<file path="src/rtl/video_sync_decoder.sv">
// ---------------------------------------------------------------------------
// video_sync_decoder
//
// Receive-side sync decoder. It samples an external hsync/vsync pair on a
// pixel strobe and measures the line period (in pixels) and the frame period
// (in lines). It acquires lock in three steps: horizontal first, then
// vertical, then LOCKED. While locked it regenerates line/frame start pulses.
// Horizontal and vertical position counters run in every state.
//
// Ports
//   I_clock        system clock (only clock domain)
//   I_reset        synchronous reset, active-low
//   I_pixel_en     pixel strobe; the sync inputs are sampled only on these cycles
//   I_hsync        horizontal sync (active level set by P_sync_low)
//   I_vsync        vertical sync   (active level set by P_sync_low)
//   O_locked       high while the decoder is LOCKED
//   O_hcount       pixels since the last hsync assert edge (0 on the edge sample)
//   O_vcount       lines since the last applied vsync (0 on the first line)
//   O_h_total      last accepted line period in pixels
//   O_v_total      last accepted frame period in lines
//   O_line_start   1-cycle pulse on an hsync assert edge, only while locked
//   O_frame_start  1-cycle pulse on the hsync edge that starts line 0, only while locked
//   O_error        1-cycle pulse for each mismatched line/frame or timeout
//
// All outputs are registered. They change on the cycle after a strobed sample.
// ---------------------------------------------------------------------------
module video_sync_decoder #(
  parameter int P_width      = 16,
  parameter int P_lock_lines = 4,
  parameter int P_miss_limit = 2,
  parameter int P_timeout    = 4095,
  parameter int P_sync_low   = 1
) (
  input  logic               I_clock,
  input  logic               I_reset,
  input  logic               I_pixel_en,
  input  logic               I_hsync,
  input  logic               I_vsync,
  output logic               O_locked,
  output logic [P_width-1:0] O_hcount,
  output logic [P_width-1:0] O_vcount,
  output logic [P_width-1:0] O_h_total,
  output logic [P_width-1:0] O_v_total,
  output logic               O_line_start,
  output logic               O_frame_start,
  output logic               O_error
);

  localparam int MATCH_W = (P_lock_lines < 1) ? 1 : $clog2(P_lock_lines + 1);
  localparam int MISS_W  = (P_miss_limit < 1) ? 1 : $clog2(P_miss_limit + 1);

  localparam logic [P_width-1:0] CNT_MAX      = '1;
  // The timeout fires on the strobe that carries h_run from P_timeout-1 to
  // P_timeout. O_hcount therefore reads P_timeout in the same cycle as O_error.
  localparam logic [P_width-1:0] TIMEOUT_LAST = P_width'(P_timeout - 1);
  localparam logic [MATCH_W-1:0] LOCK_LINES   = MATCH_W'(P_lock_lines);
  localparam logic [MISS_W-1:0]  MISS_LIMIT   = MISS_W'(P_miss_limit);

  typedef enum logic [1:0] {
    ST_SEARCH,
    ST_HMEAS,
    ST_VMEAS,
    ST_LOCKED
  } state_t;

  // Vertical acquisition sub-steps inside VMEAS.
  typedef enum logic [1:0] {
    VS_WAIT,      // waiting for the first applied vsync
    VS_ARMED,     // next applied vsync yields the reference frame period
    VS_HAVE_REF   // next applied vsync is compared against the reference
  } vstage_t;

  state_t               state_reg;
  vstage_t              vstage_reg;
  logic                 h_prev_reg;
  logic                 v_prev_reg;
  logic                 v_pend_reg;
  logic [P_width-1:0]   h_run_reg;
  logic [P_width-1:0]   v_run_reg;
  logic [P_width-1:0]   ref_reg;
  logic                 ref_valid_reg;
  logic [MATCH_W-1:0]   match_reg;
  logic [P_width-1:0]   vref_reg;
  logic [MISS_W-1:0]    miss_reg;

  logic                 h_act;
  logic                 v_act;
  logic                 h_assert;
  logic                 v_assert;
  logic                 apply_v;
  logic [P_width-1:0]   h_inc;
  logic [P_width-1:0]   v_inc;
  logic [MATCH_W-1:0]   match_inc;
  logic [MISS_W-1:0]    miss_inc;
  logic                 line_bad;
  logic                 frame_bad;
  logic                 timeout_hit;

  // Normalise both syncs to "1 = active" so the rest of the logic does not
  // depend on polarity.
  generate
    if (P_sync_low != 0) begin : g_active_low
      assign h_act = ~I_hsync;
      assign v_act = ~I_vsync;
    end else begin : g_active_high
      assign h_act = I_hsync;
      assign v_act = I_vsync;
    end
  endgenerate

  always_comb begin
    h_assert  = I_pixel_en & h_act & ~h_prev_reg;
    v_assert  = I_pixel_en & v_act & ~v_prev_reg;
    // A latched vsync is applied at the next hsync edge. A vsync edge that
    // arrives on the same sample as the hsync edge applies to that same line.
    apply_v   = h_assert & (v_pend_reg | v_assert);
    // Saturating increments. On an hsync edge, h_inc is also the period of
    // the line that just ended, and v_inc is the period of the frame that
    // just ended.
    h_inc     = (h_run_reg == CNT_MAX) ? h_run_reg : h_run_reg + 1'b1;
    v_inc     = (v_run_reg == CNT_MAX) ? v_run_reg : v_run_reg + 1'b1;
    match_inc = match_reg + 1'b1;
    miss_inc  = miss_reg + 1'b1;
    line_bad  = (h_inc != O_h_total);
    frame_bad = apply_v & (v_inc != O_v_total);
    timeout_hit = I_pixel_en & ~h_assert & (h_run_reg == TIMEOUT_LAST) &
                  (state_reg != ST_SEARCH);
  end

  assign O_hcount = h_run_reg;
  assign O_vcount = v_run_reg;

  always_ff @(posedge I_clock) begin
    if (!I_reset) begin
      state_reg     <= ST_SEARCH;
      vstage_reg    <= VS_WAIT;
      h_prev_reg    <= 1'b0;
      v_prev_reg    <= 1'b0;
      v_pend_reg    <= 1'b0;
      h_run_reg     <= '0;
      v_run_reg     <= '0;
      ref_reg       <= '0;
      ref_valid_reg <= 1'b0;
      match_reg     <= '0;
      vref_reg      <= '0;
      miss_reg      <= '0;
      O_locked      <= 1'b0;
      O_h_total     <= '0;
      O_v_total     <= '0;
      O_line_start  <= 1'b0;
      O_frame_start <= 1'b0;
      O_error       <= 1'b0;
    end else begin
      O_line_start  <= 1'b0;
      O_frame_start <= 1'b0;
      O_error       <= 1'b0;

      if (I_pixel_en) begin
        h_prev_reg <= h_act;
        v_prev_reg <= v_act;

        // Position counters run in every state.
        if (h_assert) begin
          h_run_reg <= '0;
          v_run_reg <= apply_v ? '0 : v_inc;
        end else begin
          h_run_reg <= h_inc;
        end

        if (apply_v) begin
          v_pend_reg <= 1'b0;
        end else if (v_assert) begin
          v_pend_reg <= 1'b1;
        end

        if (timeout_hit) begin
          state_reg <= ST_SEARCH;
          O_locked  <= 1'b0;
          O_error   <= 1'b1;
        end else if (h_assert) begin
          case (state_reg)
            ST_SEARCH: begin
              // The first line seen is partial, so do not use it as a reference.
              state_reg     <= ST_HMEAS;
              ref_valid_reg <= 1'b0;
              match_reg     <= '0;
            end

            ST_HMEAS: begin
              if (ref_valid_reg && (h_inc == ref_reg)) begin
                if (match_inc == LOCK_LINES) begin
                  state_reg  <= ST_VMEAS;
                  vstage_reg <= VS_WAIT;
                  O_h_total  <= ref_reg;
                  match_reg  <= '0;
                end else begin
                  match_reg <= match_inc;
                end
              end else begin
                ref_reg       <= h_inc;
                ref_valid_reg <= 1'b1;
                match_reg     <= '0;
              end
            end

            ST_VMEAS: begin
              if (line_bad) begin
                // The horizontal timing moved. Restart horizontal measurement
                // and use this line's period as the new reference.
                state_reg     <= ST_HMEAS;
                ref_reg       <= h_inc;
                ref_valid_reg <= 1'b1;
                match_reg     <= '0;
              end else if (apply_v) begin
                case (vstage_reg)
                  VS_WAIT: begin
                    vstage_reg <= VS_ARMED;
                  end
                  VS_ARMED: begin
                    vref_reg   <= v_inc;
                    vstage_reg <= VS_HAVE_REF;
                  end
                  VS_HAVE_REF: begin
                    if (v_inc == vref_reg) begin
                      state_reg     <= ST_LOCKED;
                      O_locked      <= 1'b1;
                      O_v_total     <= vref_reg;
                      miss_reg      <= '0;
                      O_line_start  <= 1'b1;
                      O_frame_start <= 1'b1;
                    end else begin
                      vref_reg <= v_inc;
                    end
                  end
                  default: begin
                    vstage_reg <= VS_WAIT;
                  end
                endcase
              end
            end

            ST_LOCKED: begin
              if (line_bad || frame_bad) begin
                O_error <= 1'b1;
                if (miss_inc == MISS_LIMIT) begin
                  // Dropping lock: no start pulses on this edge, so the pulses
                  // never appear while O_locked is low.
                  state_reg <= ST_SEARCH;
                  O_locked  <= 1'b0;
                  miss_reg  <= '0;
                end else begin
                  miss_reg      <= miss_inc;
                  O_line_start  <= 1'b1;
                  O_frame_start <= apply_v;
                end
              end else begin
                miss_reg      <= '0;
                O_line_start  <= 1'b1;
                O_frame_start <= apply_v;
              end
            end

            default: begin
              state_reg <= ST_SEARCH;
            end
          endcase
        end
      end
    end
  end

endmodule

</file>
<file path="config.mk">
export PLATFORM = ihp-sg13g2
export DESIGN_NAME = video_sync_decoder
export DESIGN_NICKNAME = d
export VERILOG_FILES = /design/src/rtl/video_sync_decoder.sv
export SDC_FILE = /design/constraint.sdc
export NUM_CORES = 1
export LEC_CHECK = 0
export BUFFER_PORTS_ARGS = -buffer_cell sg13g2_buf_2
export CORE_MARGIN = 25
export CORE_UTILIZATION = 65
export CTS_BUF_LIST = sg13g2_buf_4 sg13g2_buf_8
export DETAILED_ROUTE_END_ITERATION = 7
export GPL_ROUTABILITY_DRIVEN = 0
export PLACE_DENSITY_LB_ADDON = 0.15
export REMOVE_ABC_BUFFERS = 1
export SYNTH_ARGS = -nofsm -noshare
export SYNTH_HDL_FRONTEND = slang
export SYNTH_SLANG_ARGS = --single-unit
</file>
<file path="constraint.sdc">
create_clock -name I_clock -period 4.16 [get_ports I_clock]
set_input_delay 0.624 -clock I_clock [delete_from_list [all_inputs] [get_ports I_clock]]
set_output_delay 0.624 -clock I_clock [all_outputs]
set_load 0.005 [all_outputs]
</file>
# Word level (Yosys, flattened, before mapping)
# Index checks and enable logic that the tools add are counted.
# word_totals
register_bits	113
in_bits	5
output_inout_bits	68
wordCells	167
# classes
add_sub_neg	4
eq_ne	35
n_mux	65
bitwise_logic	19
reduce_logical	26
# ops
op	count
$mux 16	7
$pmux 16 s2	2
$mux 2	20
$add 16x1->16 const B	2
$eq 16x16->1	2
$eq 16x16->1 const B	2
$ne 16x16->1	2
$reduce_and 9->1	3
$mux 1	24
$ne 3x3->1 const B	8
$reduce_and 8->1	3
$ne 2x2->1 const B	10
$reduce_and 6->1	3
$eq 16x12->1 const B	1
$ne 4x4->1 const B	3
$reduce_bool 2->1	6
$and 1x1->1	9
$mux 3	3
$not 1->1	9
$pmux 3 s3	1
$eq 2x2->1 const B	4
$pmux 2 s2	2
$pmux 2 s4	1
$pmux 1 s2	3
14 further kinds	19

# Longest topological paths before layout
# Gate-level depths: netlist of run 1.
# logic_depth
ltp_word	11
mapped_depth	16
depth_no_buf	10

# Worst setup path before layout of run 1
# Ideal clock, no wire load.
# synth_timing
path_type	flip-flop to flip-flop
startpoint	reg h_run_reg[4] (netlist: O_hcount[4])
endpoint	reg O_h_total[5]
setup_ns	0.122
arrival_time_ns	2.090
t_required_ns	4.038
setup_slack_ns	1.948
path_stages_with_launch	15
n_path_buf	4
synth_period_minus_slack_ns	2.212
path_cell_list	dfrbpq_1 > buf_8 > nand4_1 > buf_4 > nor4_1 > mux2_1 > xor2_1 > nor4_1 > nand4_1 > nor2_1 > and4_1 > buf_2 > buf_8 > mux2_1 > nor2_1
# synth_between
elab_chain_cells	5
elab_cells_between_ends	10
cone_classes	add/sub: 1; eq/ne: 3; mux: 1; bitwise: 3; reduce/logical: 2
# synth_rtl
element	line	rtl
start: declaration	78	logic [P_width-1:0] h_run_reg;
start signal: assignment	167	h_run_reg <= h_inc;
$add 16x1->16, or another cell as far along	120	h_inc = (h_run_reg == CNT_MAX) ? h_run_reg : h_run_reg + 1'b1;
$mux 16 or $and 1x1->1 (tied branches)	120, 126	
$eq 16x16->1 or $and 1x1->1 (tied branches)	190, 126	
$logic_and 1x1->1 or $not 1->1 (tied branches)	-	
$reduce_and 6->1 (no line) *	-	
end signal: assignment	194	O_h_total <= ref_reg;
end: declaration	42	output logic [P_width-1:0] O_h_total,
# Every way passes the cells marked *; elsewhere a longest branch is shown, timed or not.
# A chain may end at the register's enable or synchronous reset.

# Worst setup path after layout of run 1
# layout_timing
startpoint	reg h_run_reg[1] (netlist: O_hcount[1])
endpoint	reg O_h_total[5]
# The elaborated chain is that of the path after synthesis.

==> metrics.cfg, run 1 <==
[final_layout]
syn2layout_area_growth_pct = 15.8
postLayoutCoreUtil_pct = 76.8
antenna_cells = 0
fin_nets = 1243
final_cell_mix = 113 x dfrbpq_1, 113 x tiehi, 97 x nand2_1
layout-drive-gt1-share_pct = 10.9
fill_cells = 1020
fin_cells = 1251

[sta]
tns_ps = 0
hold_violations = 0
rsz0062_at_grt = no
relSlewSlack_pct = 70.6
fin_crit_ps = 3100
fanout_violations = 1
setup_viol = 0
clock_skew_ps = 6.69
tightest_slew_ps = 738
post-route-period-util_pct = 74.4
fmax_ghz = 0.323
drv_slew = 0

[yosys]
synthDistinctLibCells = 37
syn-instance-count = 1021
yosys-top-cells-area = dfrbpq_1 38%, a21oi_1 5.9%, nand2_1 4.8%
yosysWarnings = 1
yosysTopAreaCellShare_pct = 38.1
netlist_area_mm2 = 0.0145
synth-seq-cells = 113
yosysTopAreaCell = dfrbpq_1
seq_area_frac_synth_pct = 38.1
synth_area_per_cell_um2 = 14.2
ys_dominant_reg_cell = dfrbpq_1

[critical_path]
path_class = reg2reg
rrSetupSlack_ps = 1060
r2r-start = O_hcount[1]$_SDFFE_PN0P_
cp_cell_sequence = buf_1, buf_1, nand2_1, nor3_2, nand2_2, buf_1, and3_1, nor4_1, nand4_1, nor2_1, and4_1, buf_1, buf_1, mux2_1, nor2_1
critPathArrivalTime_ps = 3280
cp-start-kind = flop
reg2reg_depth = 15
crit_buf_inv = 5
crit_path_max_fanout = 8
r2r-end = O_h_total[5]$_SDFFE_PN0P_
cp_common_cell = buf_1
slowest_stage = nand4_1
crit_family = simple AND/OR/NAND/NOR gates
cp.required_ps = 4340
max_stage_delay_ps = 340
cp-end-kind = flop

[clock_tree]
cts-root-buf = buf_8
cts_resized = 0
cts_hold_buf = 0
cts_tree = built
clk_pin_slew_ps = 20
htreeDepth = 5
clock_latency_ps = 300
postCtsSetupRepairBufs = 0
cts_buffers = 49
clock-sinks = 113
cts_buffer_depth = 3

[floorplanning]
dieHeight_um = 200
initial_utilization_pct = 66.3
die_area_mm2 = 0.0398
rows = 39
design.core.area_mm2 = 0.0219
num_io_pins = 73
die_w_um = 200
nWellTaps = 0

[global_routing]
grt.total_usage_pct = 11.4
antenna_found_initial = 0
grt_pass1_vias = 7787
overflow = 0
grt_max_degree = 17
grt_pass1_wl_um = 52300

[power]
power_mw = 2.86
vdd.ir_drop.worst_mv = 3.87
p_per_area_mw_per_mm2 = 170
p_leak_nw = 401

[worst_hold_path]
hold_end = miss_reg[1]$_SDFFE_PN0P_
hold_depth = 2
hold_path_class = reg2reg
hp-start = miss_reg[1]$_SDFFE_PN0P_

[detailed_routing]
remaining_drc_errors = 0
antenna_left = 0
via_per_inst = 6.56
wire_per_inst_um = 26.9
drt_iter0_drc = 814
first_pass_iters = 5
vias = 8203
wl_um = 33700

[placed_design]
port_buffers = 72
dp_cells = 1187
hpwl_um = 25900

[outcome]
status = finished with violations
violations = max-fanout violations

[run]
drv_cap = 0

-- routing by layer --
metal   vias up  GRT usage (%)  wire length (µm)
Metal1     3983              -                 -
Metal2     3787           29.5             16800
Metal3      425           16.7             14100
Metal4        8          0.843              2720
Metal5        -              0                62
-- stage by stage --
stage / area, µm² / hold WS, ps / setup slack, ps
floorplan: 14400 / 249 / 1040
global placement: 15600 / 263 / 1200
detailed placement: 15600 / 264 / 1200
CTS: 16800 / 273 / 1150
global route: 16800 / 289 / 859
finish: 16800 / 273 / 1060
-- cell usage after synthesis, drive strengths merged (30+ instances only) --
cell	n
nor3	39
nand2b	50
a22oi	30
nand2	98
o21ai	72
dfrbpq	113
mux2	32
buf	98
nor2	72
inv	40
nand4	33
nand3	42
a21oi	96
and2	30
-- power breakdown --
part | switching (mW) | total (mW) | internal [mW]
clock network | 0.414 | 1.28 | 0.870
registers | 0.00454 | 1.49 | 1.48
logic | 0.0666 | 0.0910 | 0.0243
total | 0.485 | 2.86 | 2.38
-- worst max path at each step --
stage                                        start                         to  slack, ps  cells after the start
after floorplan           O_vcount[0]$_SDFFE_PN0P_  vref_reg[14]$_SDFFE_PN0P_       1040                     10
after global placement    O_hcount[3]$_SDFFE_PN0P_  O_v_total[2]$_SDFFE_PN0P_       1200                     13
after detailed placement  O_hcount[3]$_SDFFE_PN0P_  O_v_total[2]$_SDFFE_PN0P_       1200                     13
after CTS                 O_hcount[1]$_SDFFE_PN0P_  O_h_total[5]$_SDFFE_PN0P_       1150                     15
after global routing      O_hcount[1]$_SDFFE_PN0P_  O_h_total[5]$_SDFFE_PN0P_        860                     15
final                     O_hcount[1]$_SDFFE_PN0P_  O_h_total[5]$_SDFFE_PN0P_       1060                     15
-- cell type report --
type | instances | area [µm²] | share of cell area [%]
clock buffer | 49 | 1160 | 6.86
inverter | 40 | 218 | 1.29
sequential | 113 | 5540 | 32.9
timing repair buffer | 152 | 1230 | 7.32
clock inverter | 15 | 81.6 | 0.485
multi-input combinational | 769 | 7800 | 46.3
tie | 113 | 820 | 4.87
-- cells by family (layout without fill, tap and decap cells) --
kind of cell           count (synthesis)  count (layout)  synth area share, %
AO/OA/AOI/OAI                        225             225                 15.3
XOR/XNOR                              50              50                 4.99
buffers and inverters                138             256                 8.28
flip-flops                           113             113                 38.1
multiplexers                          32              32                 4.00
other                                  1             113               0.0499
AND/OR/NAND/NOR                      462             462                 29.4
-- worst register-to-register path: stages (launching register included) --
cell and delay, ps:
dfrbpq_1 200, buf_1 140, buf_1 170, nand2_1 230, nor3_2 280, nand2_2 180
buf_1 170, and3_1 110, nor4_1 150, nand4_1 340, nor2_1 160, and4_1 210
buf_1 200, buf_1 200, mux2_1 190, nor2_1 50
Note: power is estimated with default switching activity, not from simulation.
==> run 2, diff against run 1 <==
--- a/config.mk
+++ b/config.mk
@@ -7,7 +7,7 @@
 export LEC_CHECK = 0
 export BUFFER_PORTS_ARGS = -buffer_cell sg13g2_buf_2
 export CORE_MARGIN = 25
-export CORE_UTILIZATION = 65
+export CORE_UTILIZATION = 56
 export CTS_BUF_LIST = sg13g2_buf_4 sg13g2_buf_8
 export DETAILED_ROUTE_END_ITERATION = 7
 export GPL_ROUTABILITY_DRIVEN = 0
==> constraint.sdc (replaced) <==
create_clock -name I_clock -period 2.6 [get_ports I_clock]
set_input_delay 0.39 -clock I_clock [delete_from_list [all_inputs] [get_ports I_clock]]
set_output_delay 0.39 -clock I_clock [all_outputs]
set_load 0.005 [all_outputs]
==> run 2 against run 1 <==
Against the previous run:
- the run still ends with max-fanout violations unresolved
- fmax is 24% higher
- design area is 3.4% higher
- first-iteration DRC count is 21% lower
- core utilization is 8.3 points lower
- sequential share of layout area is 1.1 points lower
- critical path depth is 1 lower
- critical endpoint is now O_v_total[12]$_SDFFE_PN0P_
- clock-buffer cell count stayed put
- combinational power is 65% higher
- clock power is 59% higher
- worst hold slack worse by 5.4 ps
==> metrics.cfg, run 2 (synthesis results as in run 1) <==
[outcome]
status = finished with violations  ; unchanged
violations = max-fanout violations  ; unchanged

[critical_path]
max_stage_delay_ps = 280  ; was 340 ps
critPathArrivalTime_ps = 2670  ; was 3280 ps
cp.required_ps = 2780  ; was 4340 ps
cp_common_cell = buf_1  ; unchanged
r2r-start = O_hcount[5]$_SDFFE_PN0P_  ; was O_hcount[1]$_SDFFE_PN0P_
rrSetupSlack_ps = 100  ; was 1060 ps
crit_path_max_fanout = 8  ; unchanged
path_class = reg2reg  ; unchanged
slowest_stage = and4_2  ; was nand4_1
cp_cell_sequence = buf_1, and4_2, nand3_1, o21ai_1, buf_2, xnor2_1, nand4_1, nor4_2, buf_1, nand4_1, buf_1, buf_1, o21ai_1, a21oi_1  ; was buf_1, buf_1, nand2_1, nor3_2, nand2_2, buf_1, and3_1, nor4_1, nand4_1, nor2_1, and4_1, buf_1, buf_1, mux2_1, nor2_1
cp-end-kind = flop  ; unchanged
reg2reg_depth = 14  ; was 15
r2r-end = O_v_total[12]$_SDFFE_PN0P_  ; was O_h_total[5]$_SDFFE_PN0P_
cp-start-kind = flop  ; unchanged

[detailed_routing]
vias = 8213  ; was 8203
drt_iter0_drc = 639  ; was 814
antenna_left = 0  ; unchanged
wl_metal3_um = 14300  ; was 14100 µm
via_per_inst = 6.29  ; was 6.56
wl_metal4_um = 2030  ; was 2720 µm
metal2_length_um = 17900  ; was 16800 µm
wl_um = 34300  ; was 33700 µm
remaining_drc_errors = 0  ; unchanged
first_pass_iters = 5  ; unchanged
wire_per_inst_um = 26.3  ; was 26.9 µm
top_layer_used = Metal5  ; unchanged

[sta]
tightest_slew_ps = 545  ; was 738 ps
setup_viol = 0  ; unchanged
fanout_violations = 1  ; unchanged
drv_slew = 0  ; unchanged
tns_ps = 0  ; unchanged
worst_slack_ps = 105  ; was 1060 ps
fin_crit_ps = 2500  ; was 3100 ps
relSlewSlack_pct = 78.2  ; was 70.6%
whs_ps = 267  ; was 273 ps
rsz0062_at_grt = yes  ; was no
hold_violations = 0  ; unchanged
fmax_ghz = 0.401  ; was 0.323 GHz
post-route-period-util_pct = 96.0  ; was 74.4%
clock_skew_ps = 9.30  ; was 6.69 ps

[clock_tree]
cts_buffer_depth = 3  ; unchanged
clk_pin_slew_ps = 20  ; about the same
cts_buffers = 49  ; unchanged
clock_latency_ps = 300  ; about the same
cts_tree = built  ; unchanged
cts_hold_buf = 0  ; unchanged
clock-sinks = 113  ; unchanged
htreeDepth = 5  ; unchanged
cts-root-buf = buf_8  ; unchanged

[global_routing]
antenna_found_initial = 0  ; unchanged
grt.total_usage_pct = 10.1  ; was 11.4%
grt_pass1_wl_um = 52600  ; was 52300 µm
grt_max_degree = 17  ; unchanged
overflow = 0  ; unchanged
grt_pass1_vias = 7894  ; was 7787

[power]
p_leak_nw = 581  ; was 401 nW
p_per_area_mw_per_mm2 = 262  ; was 170 mW/mm²
vdd.ir_drop.worst_mv = 6.47  ; was 3.87 mV

[worst_hold_path]
hp-start = miss_reg[1]$_SDFFE_PN0P_  ; unchanged
hold_end = miss_reg[1]$_SDFFE_PN0P_  ; unchanged
hold_path_class = reg2reg  ; unchanged
hold_depth = 2  ; unchanged

[floorplanning]
dieHeight_um = 211  ; was 200 µm
die_w_um = 211  ; was 200 µm
rows = 42  ; was 39
die_area_mm2 = 0.0446  ; was 0.0398 mm²
initial_utilization_pct = 57.2  ; was 66.3%
nWellTaps = 0  ; unchanged
num_io_pins = 73  ; unchanged
design.core.area_mm2 = 0.0255  ; was 0.0219 mm²

[placed_design]
dp_slack_ps = 27.9  ; was 1200 ps
hpwl_um = 26800  ; was 25900 µm
dp_cells = 1233  ; was 1187
dpl-instance-area_mm2 = 0.0161  ; was 0.0156 mm²
port_buffers = 72  ; unchanged

[run]
drv_cap = 0  ; unchanged

[final_layout]
fin_cells = 1305  ; was 1251
stdcell_area_mm2 = 0.0174  ; was 0.0168 mm²
seqCellArea_mm2 = 0.00554  ; unchanged
layout-drive-gt1-share_pct = 12.3  ; was 10.9%
fin_nets = 1297  ; was 1243
multiInputGateArea_mm2 = 0.00783  ; was 0.00780 mm²
antenna_cells = 0  ; unchanged
fill_cells = 1335  ; was 1020
final_cell_mix = 115 x buf_1, 113 x dfrbpq_1, 113 x tiehi  ; was 113 x dfrbpq_1, 113 x tiehi, 97 x nand2_1
syn2layout_area_growth_pct = 19.7  ; was 15.8%
final_common_cell = buf_1

## run 2: changes by cell type in the layout (fill, tap and decap cells not counted)
cell,previous run,this run
and4_1,14,11
and4_2,0,3
buf_1,80,115
buf_2,72,81
buf_4,0,3
buf_8,49,56
nor2_1,69,68
nor2_2,3,4
nor4_1,24,22
nor4_2,5,7
## run 2: layout make-up
cell class              count  area share (%)
inverters                  40            1.25
clock buffers              49            6.63
repair buffers            206            10.2
multi-input cells         769            45.0
flip-flops and latches    113            31.8
clock inverters            15           0.469
tie cells                 113            4.71
## run 2: report_power, final
group	internal, mW	switching (mW)
clock	1.39	0.649
sequential	2.37	0.00701
combinational	0.0435	0.106
total	3.81	0.763
## run 2: worst max-delay path by stage
stage | to | slack [ps] | cells past startpoint | from
floorplan | vref_reg[14]$_SDFFE_PN0P_ | -520 | 10 | O_vcount[0]$_SDFFE_PN0P_
global placement | O_v_total[12]$_SDFFE_PN0P_ | 70 | 13 | O_hcount[5]$_SDFFE_PN0P_
detailed placement | O_v_total[12]$_SDFFE_PN0P_ | 30 | 13 | O_hcount[5]$_SDFFE_PN0P_
global route | O_v_total[12]$_SDFFE_PN0P_ | -9 | 14 | O_hcount[5]$_SDFFE_PN0P_
CTS | O_v_total[12]$_SDFFE_PN0P_ | 10 | 13 | O_hcount[5]$_SDFFE_PN0P_
finish | O_v_total[12]$_SDFFE_PN0P_ | 100 | 14 | O_hcount[5]$_SDFFE_PN0P_
## run 2: critical path: cells and delay by family, from the launching register on
| kind | cells | cell delay [ps] |
|---|---|---|
| xor gates and xnor gates | 1 | 140 |
| AOI/OAI and AO/OA | 3 | 330 |
| DFF | 1 | 180 |
| buffers and inverters | 5 | 730 |
| and+or+nand+nor | 5 | 1000 |
## run 2: timing repair
action / 4_1_cts / 5_1_grt
resized for setup: 0 / 7
setup buffers: 0 / 8
endpoints found under the setup margin: 0 / 66
## run 2: metal layers
metal	vias to the layer above	global-route usage, %
Metal5	-	0
Metal3	347	15.0
Metal1	4094	-
Metal4	9	0.450
Metal2	3763	26.1
## run 2: metrics by stage
| stage | power (mW) | utilization, % |
|---|---|---|
| floorplan | 2.48 | - |
| global placement | 2.54 | 63.1 |
| detailed placement | 2.54 | 63.1 |
| CTS | 4.58 | 67.9 |
| global route | 4.70 | 68.4 |
| finish | 4.57 | 68.4 |
==> run 3, diff against run 2 <==
--- a/config.mk
+++ b/config.mk
@@ -5,10 +5,11 @@
 export SDC_FILE = /design/constraint.sdc
 export NUM_CORES = 1
 export LEC_CHECK = 0
+export ABC_AREA = 1
 export BUFFER_PORTS_ARGS = -buffer_cell sg13g2_buf_2
 export CORE_MARGIN = 25
-export CORE_UTILIZATION = 56
-export CTS_BUF_LIST = sg13g2_buf_4 sg13g2_buf_8
+export CORE_UTILIZATION = 55
+export CTS_BUF_LIST = sg13g2_buf_8
 export DETAILED_ROUTE_END_ITERATION = 7
 export GPL_ROUTABILITY_DRIVEN = 0
 export PLACE_DENSITY_LB_ADDON = 0.15
==> run 3 against run 2 <==
Against the previous run:
- the flow still finishes with violations (max-fanout violations)
- sequential power is essentially flat
- design area decreased by 11%
- non-clock buffer count shrank 19
- wire length down 22%
- total power grew 1.0%
- register-to-register slack about the same
- critical path type unchanged
- largest power group unchanged
==> metrics.cfg, run 3 <==
[yosys]
synthDistinctLibCells = 28  ; was 37
yosysTopAreaCellShare_pct = 46.6  ; was 38.1%
syn-instance-count = 854  ; was 1021
synth_most_common_cell = nand2_1  ; was dfrbpq_1
yosys-top-cells-area = dfrbpq_1 47%, nand2_1 8.0%, nor2_1 6.7%  ; was dfrbpq_1 38%, a21oi_1 5.9%, nand2_1 4.8%
ys_dominant_reg_cell = dfrbpq_1  ; unchanged
yosysTopAreaCell = dfrbpq_1  ; unchanged
seq_area_frac_synth_pct = 46.6  ; was 38.1%
yosysWarnings = 1  ; unchanged
yosys-top-cells-count = 131 x nand2_1, 113 x dfrbpq_1, 110 x nor2_1  ; was 113 x dfrbpq_1, 97 x nand2_1, 94 x a21oi_1
synth-seq-cells = 113  ; unchanged
synth_area_per_cell_um2 = 13.9  ; was 14.2 µm²
netlist_area_mm2 = 0.0119  ; was 0.0145 mm²

[placed_design]
port_buffers = 72  ; unchanged
dpl-instance-area_mm2 = 0.0138  ; was 0.0161 mm²
dp_cells = 1093  ; was 1233
hpwl_um = 20600  ; was 26800 µm

[floorplanning]
die_area_mm2 = 0.0388  ; was 0.0446 mm²
die_w_um = 197  ; was 211 µm
rows = 38  ; was 42
dieHeight_um = 197  ; was 211 µm
design.core.area_mm2 = 0.0210  ; was 0.0255 mm²
initial_utilization_pct = 56.5  ; was 57.2%
num_io_pins = 73  ; unchanged
nWellTaps = 0  ; unchanged

[sta]
fin_crit_ps = 2500  ; about the same
hold_violations = 0  ; unchanged
rsz0062_at_grt = yes  ; unchanged
setup_viol = 0  ; unchanged
clock_skew_ps = 6.71  ; was 9.30 ps
fanout_violations = 1  ; unchanged
drv_slew = 0  ; unchanged
fmax_ghz = 0.399  ; was 0.401 GHz
relSlewSlack_pct = 88.0  ; was 78.2%
tightest_slew_ps = 302  ; was 545 ps
post-route-period-util_pct = 96.3  ; was 96.0%

[final_layout]
fin_cells = 1184  ; was 1305
syn2layout_area_growth_pct = 31.2  ; was 19.7%
final_common_cell = tiehi  ; was buf_1
antenna_cells = 0  ; unchanged
fin_nets = 1176  ; was 1297
final_cell_mix = 113 x tiehi, 112 x nand2_1, 110 x inv_1  ; was 115 x buf_1, 113 x dfrbpq_1, 113 x tiehi
layout-drive-gt1-share_pct = 20.4  ; was 12.3%
postLayoutCoreUtil_pct = 74.1  ; was 68.4%
stdcell_area_mm2 = 0.0156  ; was 0.0174 mm²

[worst_hold_path]
hold_path_class = reg2reg  ; unchanged

[clock_tree]
htreeDepth = 5  ; unchanged
cts_buffers = 49  ; unchanged
clock-sinks = 113  ; unchanged
cts_buffer_depth = 3  ; unchanged
clock_latency_ps = 300  ; about the same
clk_pin_slew_ps = 20  ; about the same
cts_tree = built  ; unchanged
cts-root-buf = buf_8  ; unchanged

[power]
p_per_area_mw_per_mm2 = 296  ; was 262 mW/mm²
p_clk_share_pct = 44.1  ; was 44.7%
combPwrFrac_pct = 3.9  ; was 3.3%
power.switching_mw = 0.778  ; was 0.763 mW
intPower_mw = 3.84  ; was 3.81 mW
power_mw = 4.62  ; was 4.57 mW
seqPwrFrac_pct = 52.0  ; about the same
p_leak_nw = 428  ; was 581 nW
vdd.ir_drop.worst_mv = 5.36  ; was 6.47 mV
switching_share_pct = 16.9  ; was 16.7%

[outcome]
violations = max-fanout violations  ; unchanged
status = finished with violations  ; unchanged

[global_routing]
grt.total_usage_pct = 8.96  ; was 10.1%
grt_pass1_wl_um = 40100  ; was 52600 µm
grt_pass1_vias = 6302  ; was 7894
antenna_found_initial = 0  ; unchanged
grt_max_degree = 17  ; unchanged
overflow = 0  ; unchanged

[critical_path]
crit_path_max_fanout = 8  ; unchanged
path_class = reg2reg  ; unchanged
cp-start-kind = flop  ; unchanged
cp-end-kind = flop  ; unchanged
cp.required_ps = 2770  ; was 2780 ps
critPathArrivalTime_ps = 2680  ; was 2670 ps

[detailed_routing]
drt_iter0_drc = 442  ; was 639
antenna_left = 0  ; unchanged
vias = 6658  ; was 8213
first_pass_iters = 5  ; unchanged
wire_per_inst_um = 22.6  ; was 26.3 µm
via_per_inst = 5.62  ; was 6.29
wl_um = 26700  ; was 34300 µm
remaining_drc_errors = 0  ; unchanged

[run]
drv_cap = 0  ; unchanged

## run 3: worst paths after layout
| check | end | from | slack, ps | cells past startpoint |
|---|---|---|---|---|
| setup reg to reg | O_v_total[7]$_SDFFE_PN0P_ | O_hcount[2]$_SDFFE_PN0P_ | 100 | 21 |
| hold / removal | miss_reg[1]$_SDFFE_PN0P_ | miss_reg[1]$_SDFFE_PN0P_ | 270 | 1 |
| setup / recovery | O_v_total[7]$_SDFFE_PN0P_ | O_hcount[2]$_SDFFE_PN0P_ | 100 | 21 |
| hold reg to reg | miss_reg[1]$_SDFFE_PN0P_ | miss_reg[1]$_SDFFE_PN0P_ | 270 | 1 |
## run 3: cell families (layout without fill, tap and decap cells)
logic type             Yosys count  in the layout  synth area share (%)
flip-flops                     113            113                  46.6
AO/OA/AOI/OAI                  177            177                  14.0
other                            1            113                0.0611
buffers and inverters          137            355                  7.96
XOR/XNOR                        33             33                  4.03
AND/OR/NAND/NOR                393            393                  27.3
## run 3: final cells by class
| type | instances | area (µm²) |
|---|---|---|
| timing repair buffer | 187 | 1800 |
| fill | 1047 | 5450 |
| clock buffer | 49 | 1160 |
| clock inverter | 15 | 81.6 |
| multi-input combinational | 603 | 5580 |
| tie | 113 | 820 |
| inverter | 104 | 597 |
| sequential | 113 | 5540 |
## run 3: worst max-delay path, stage by stage, from the launching register on
cell	delay (ps)
dfrbpq_2	200
nand3_1	150
nor2_2	90
nand2b_1	80
nand2b_2	130
nor2_2	90
nand2_2	130
buf_8	120
nand2_2	60
nor2_2	60
nor4_2	160
nand4_1	190
nor2_1	100
nand4_1	140
buf_1	110
nor2_2	80
buf_8	100
nand2_2	80
inv_8	70
buf_8	90
o21ai_1	60
a21oi_1	80
## run 3: per-stage QoR
step / TNS [ps] / hold slack (ps) / worst slack [ps]
after detailed placement: -80.8 / 268 / -38.7
after floorplan: -20090 / 257 / -567
after global placement: 0 / 266 / 47.5
after global routing: -3430 / 282 / -115
final: 0 / 274 / 96.5
after CTS: 0 / 275 / 29.4
## run 3: what timing repair did
action,CTS,global route
gates resized for setup,2,86
pin swaps,2,29
hold endpoints to repair,0,0
setup buffers,1,26
endpoints found under the setup margin,34,77
hold buffers,0,0
## run 3: power by group through the flow
stage          combinational [mW]  clock, mW  sequential [mW]
3_5_place_dp                0.163          0             2.41
5_1_grt                     0.203       2.16             2.40
6_report                    0.181       2.04             2.40
2_1_floorplan               0.106          0             2.41
3_3_place_gp                0.161          0             2.41
4_1_cts                     0.166       2.05             2.40
## run 3: routing by layer
layer / vias up / track usage [%] / routed length, µm / share of wire, %
Metal2: 3000 / 22.5 / 13600 / 51
Metal5: - / 0 / 34 / 0.13
Metal1: 3423 / - / - / -
Metal4: 5 / 0 / 1520 / 5.7
Metal3: 230 / 14.3 / 11600 / 43
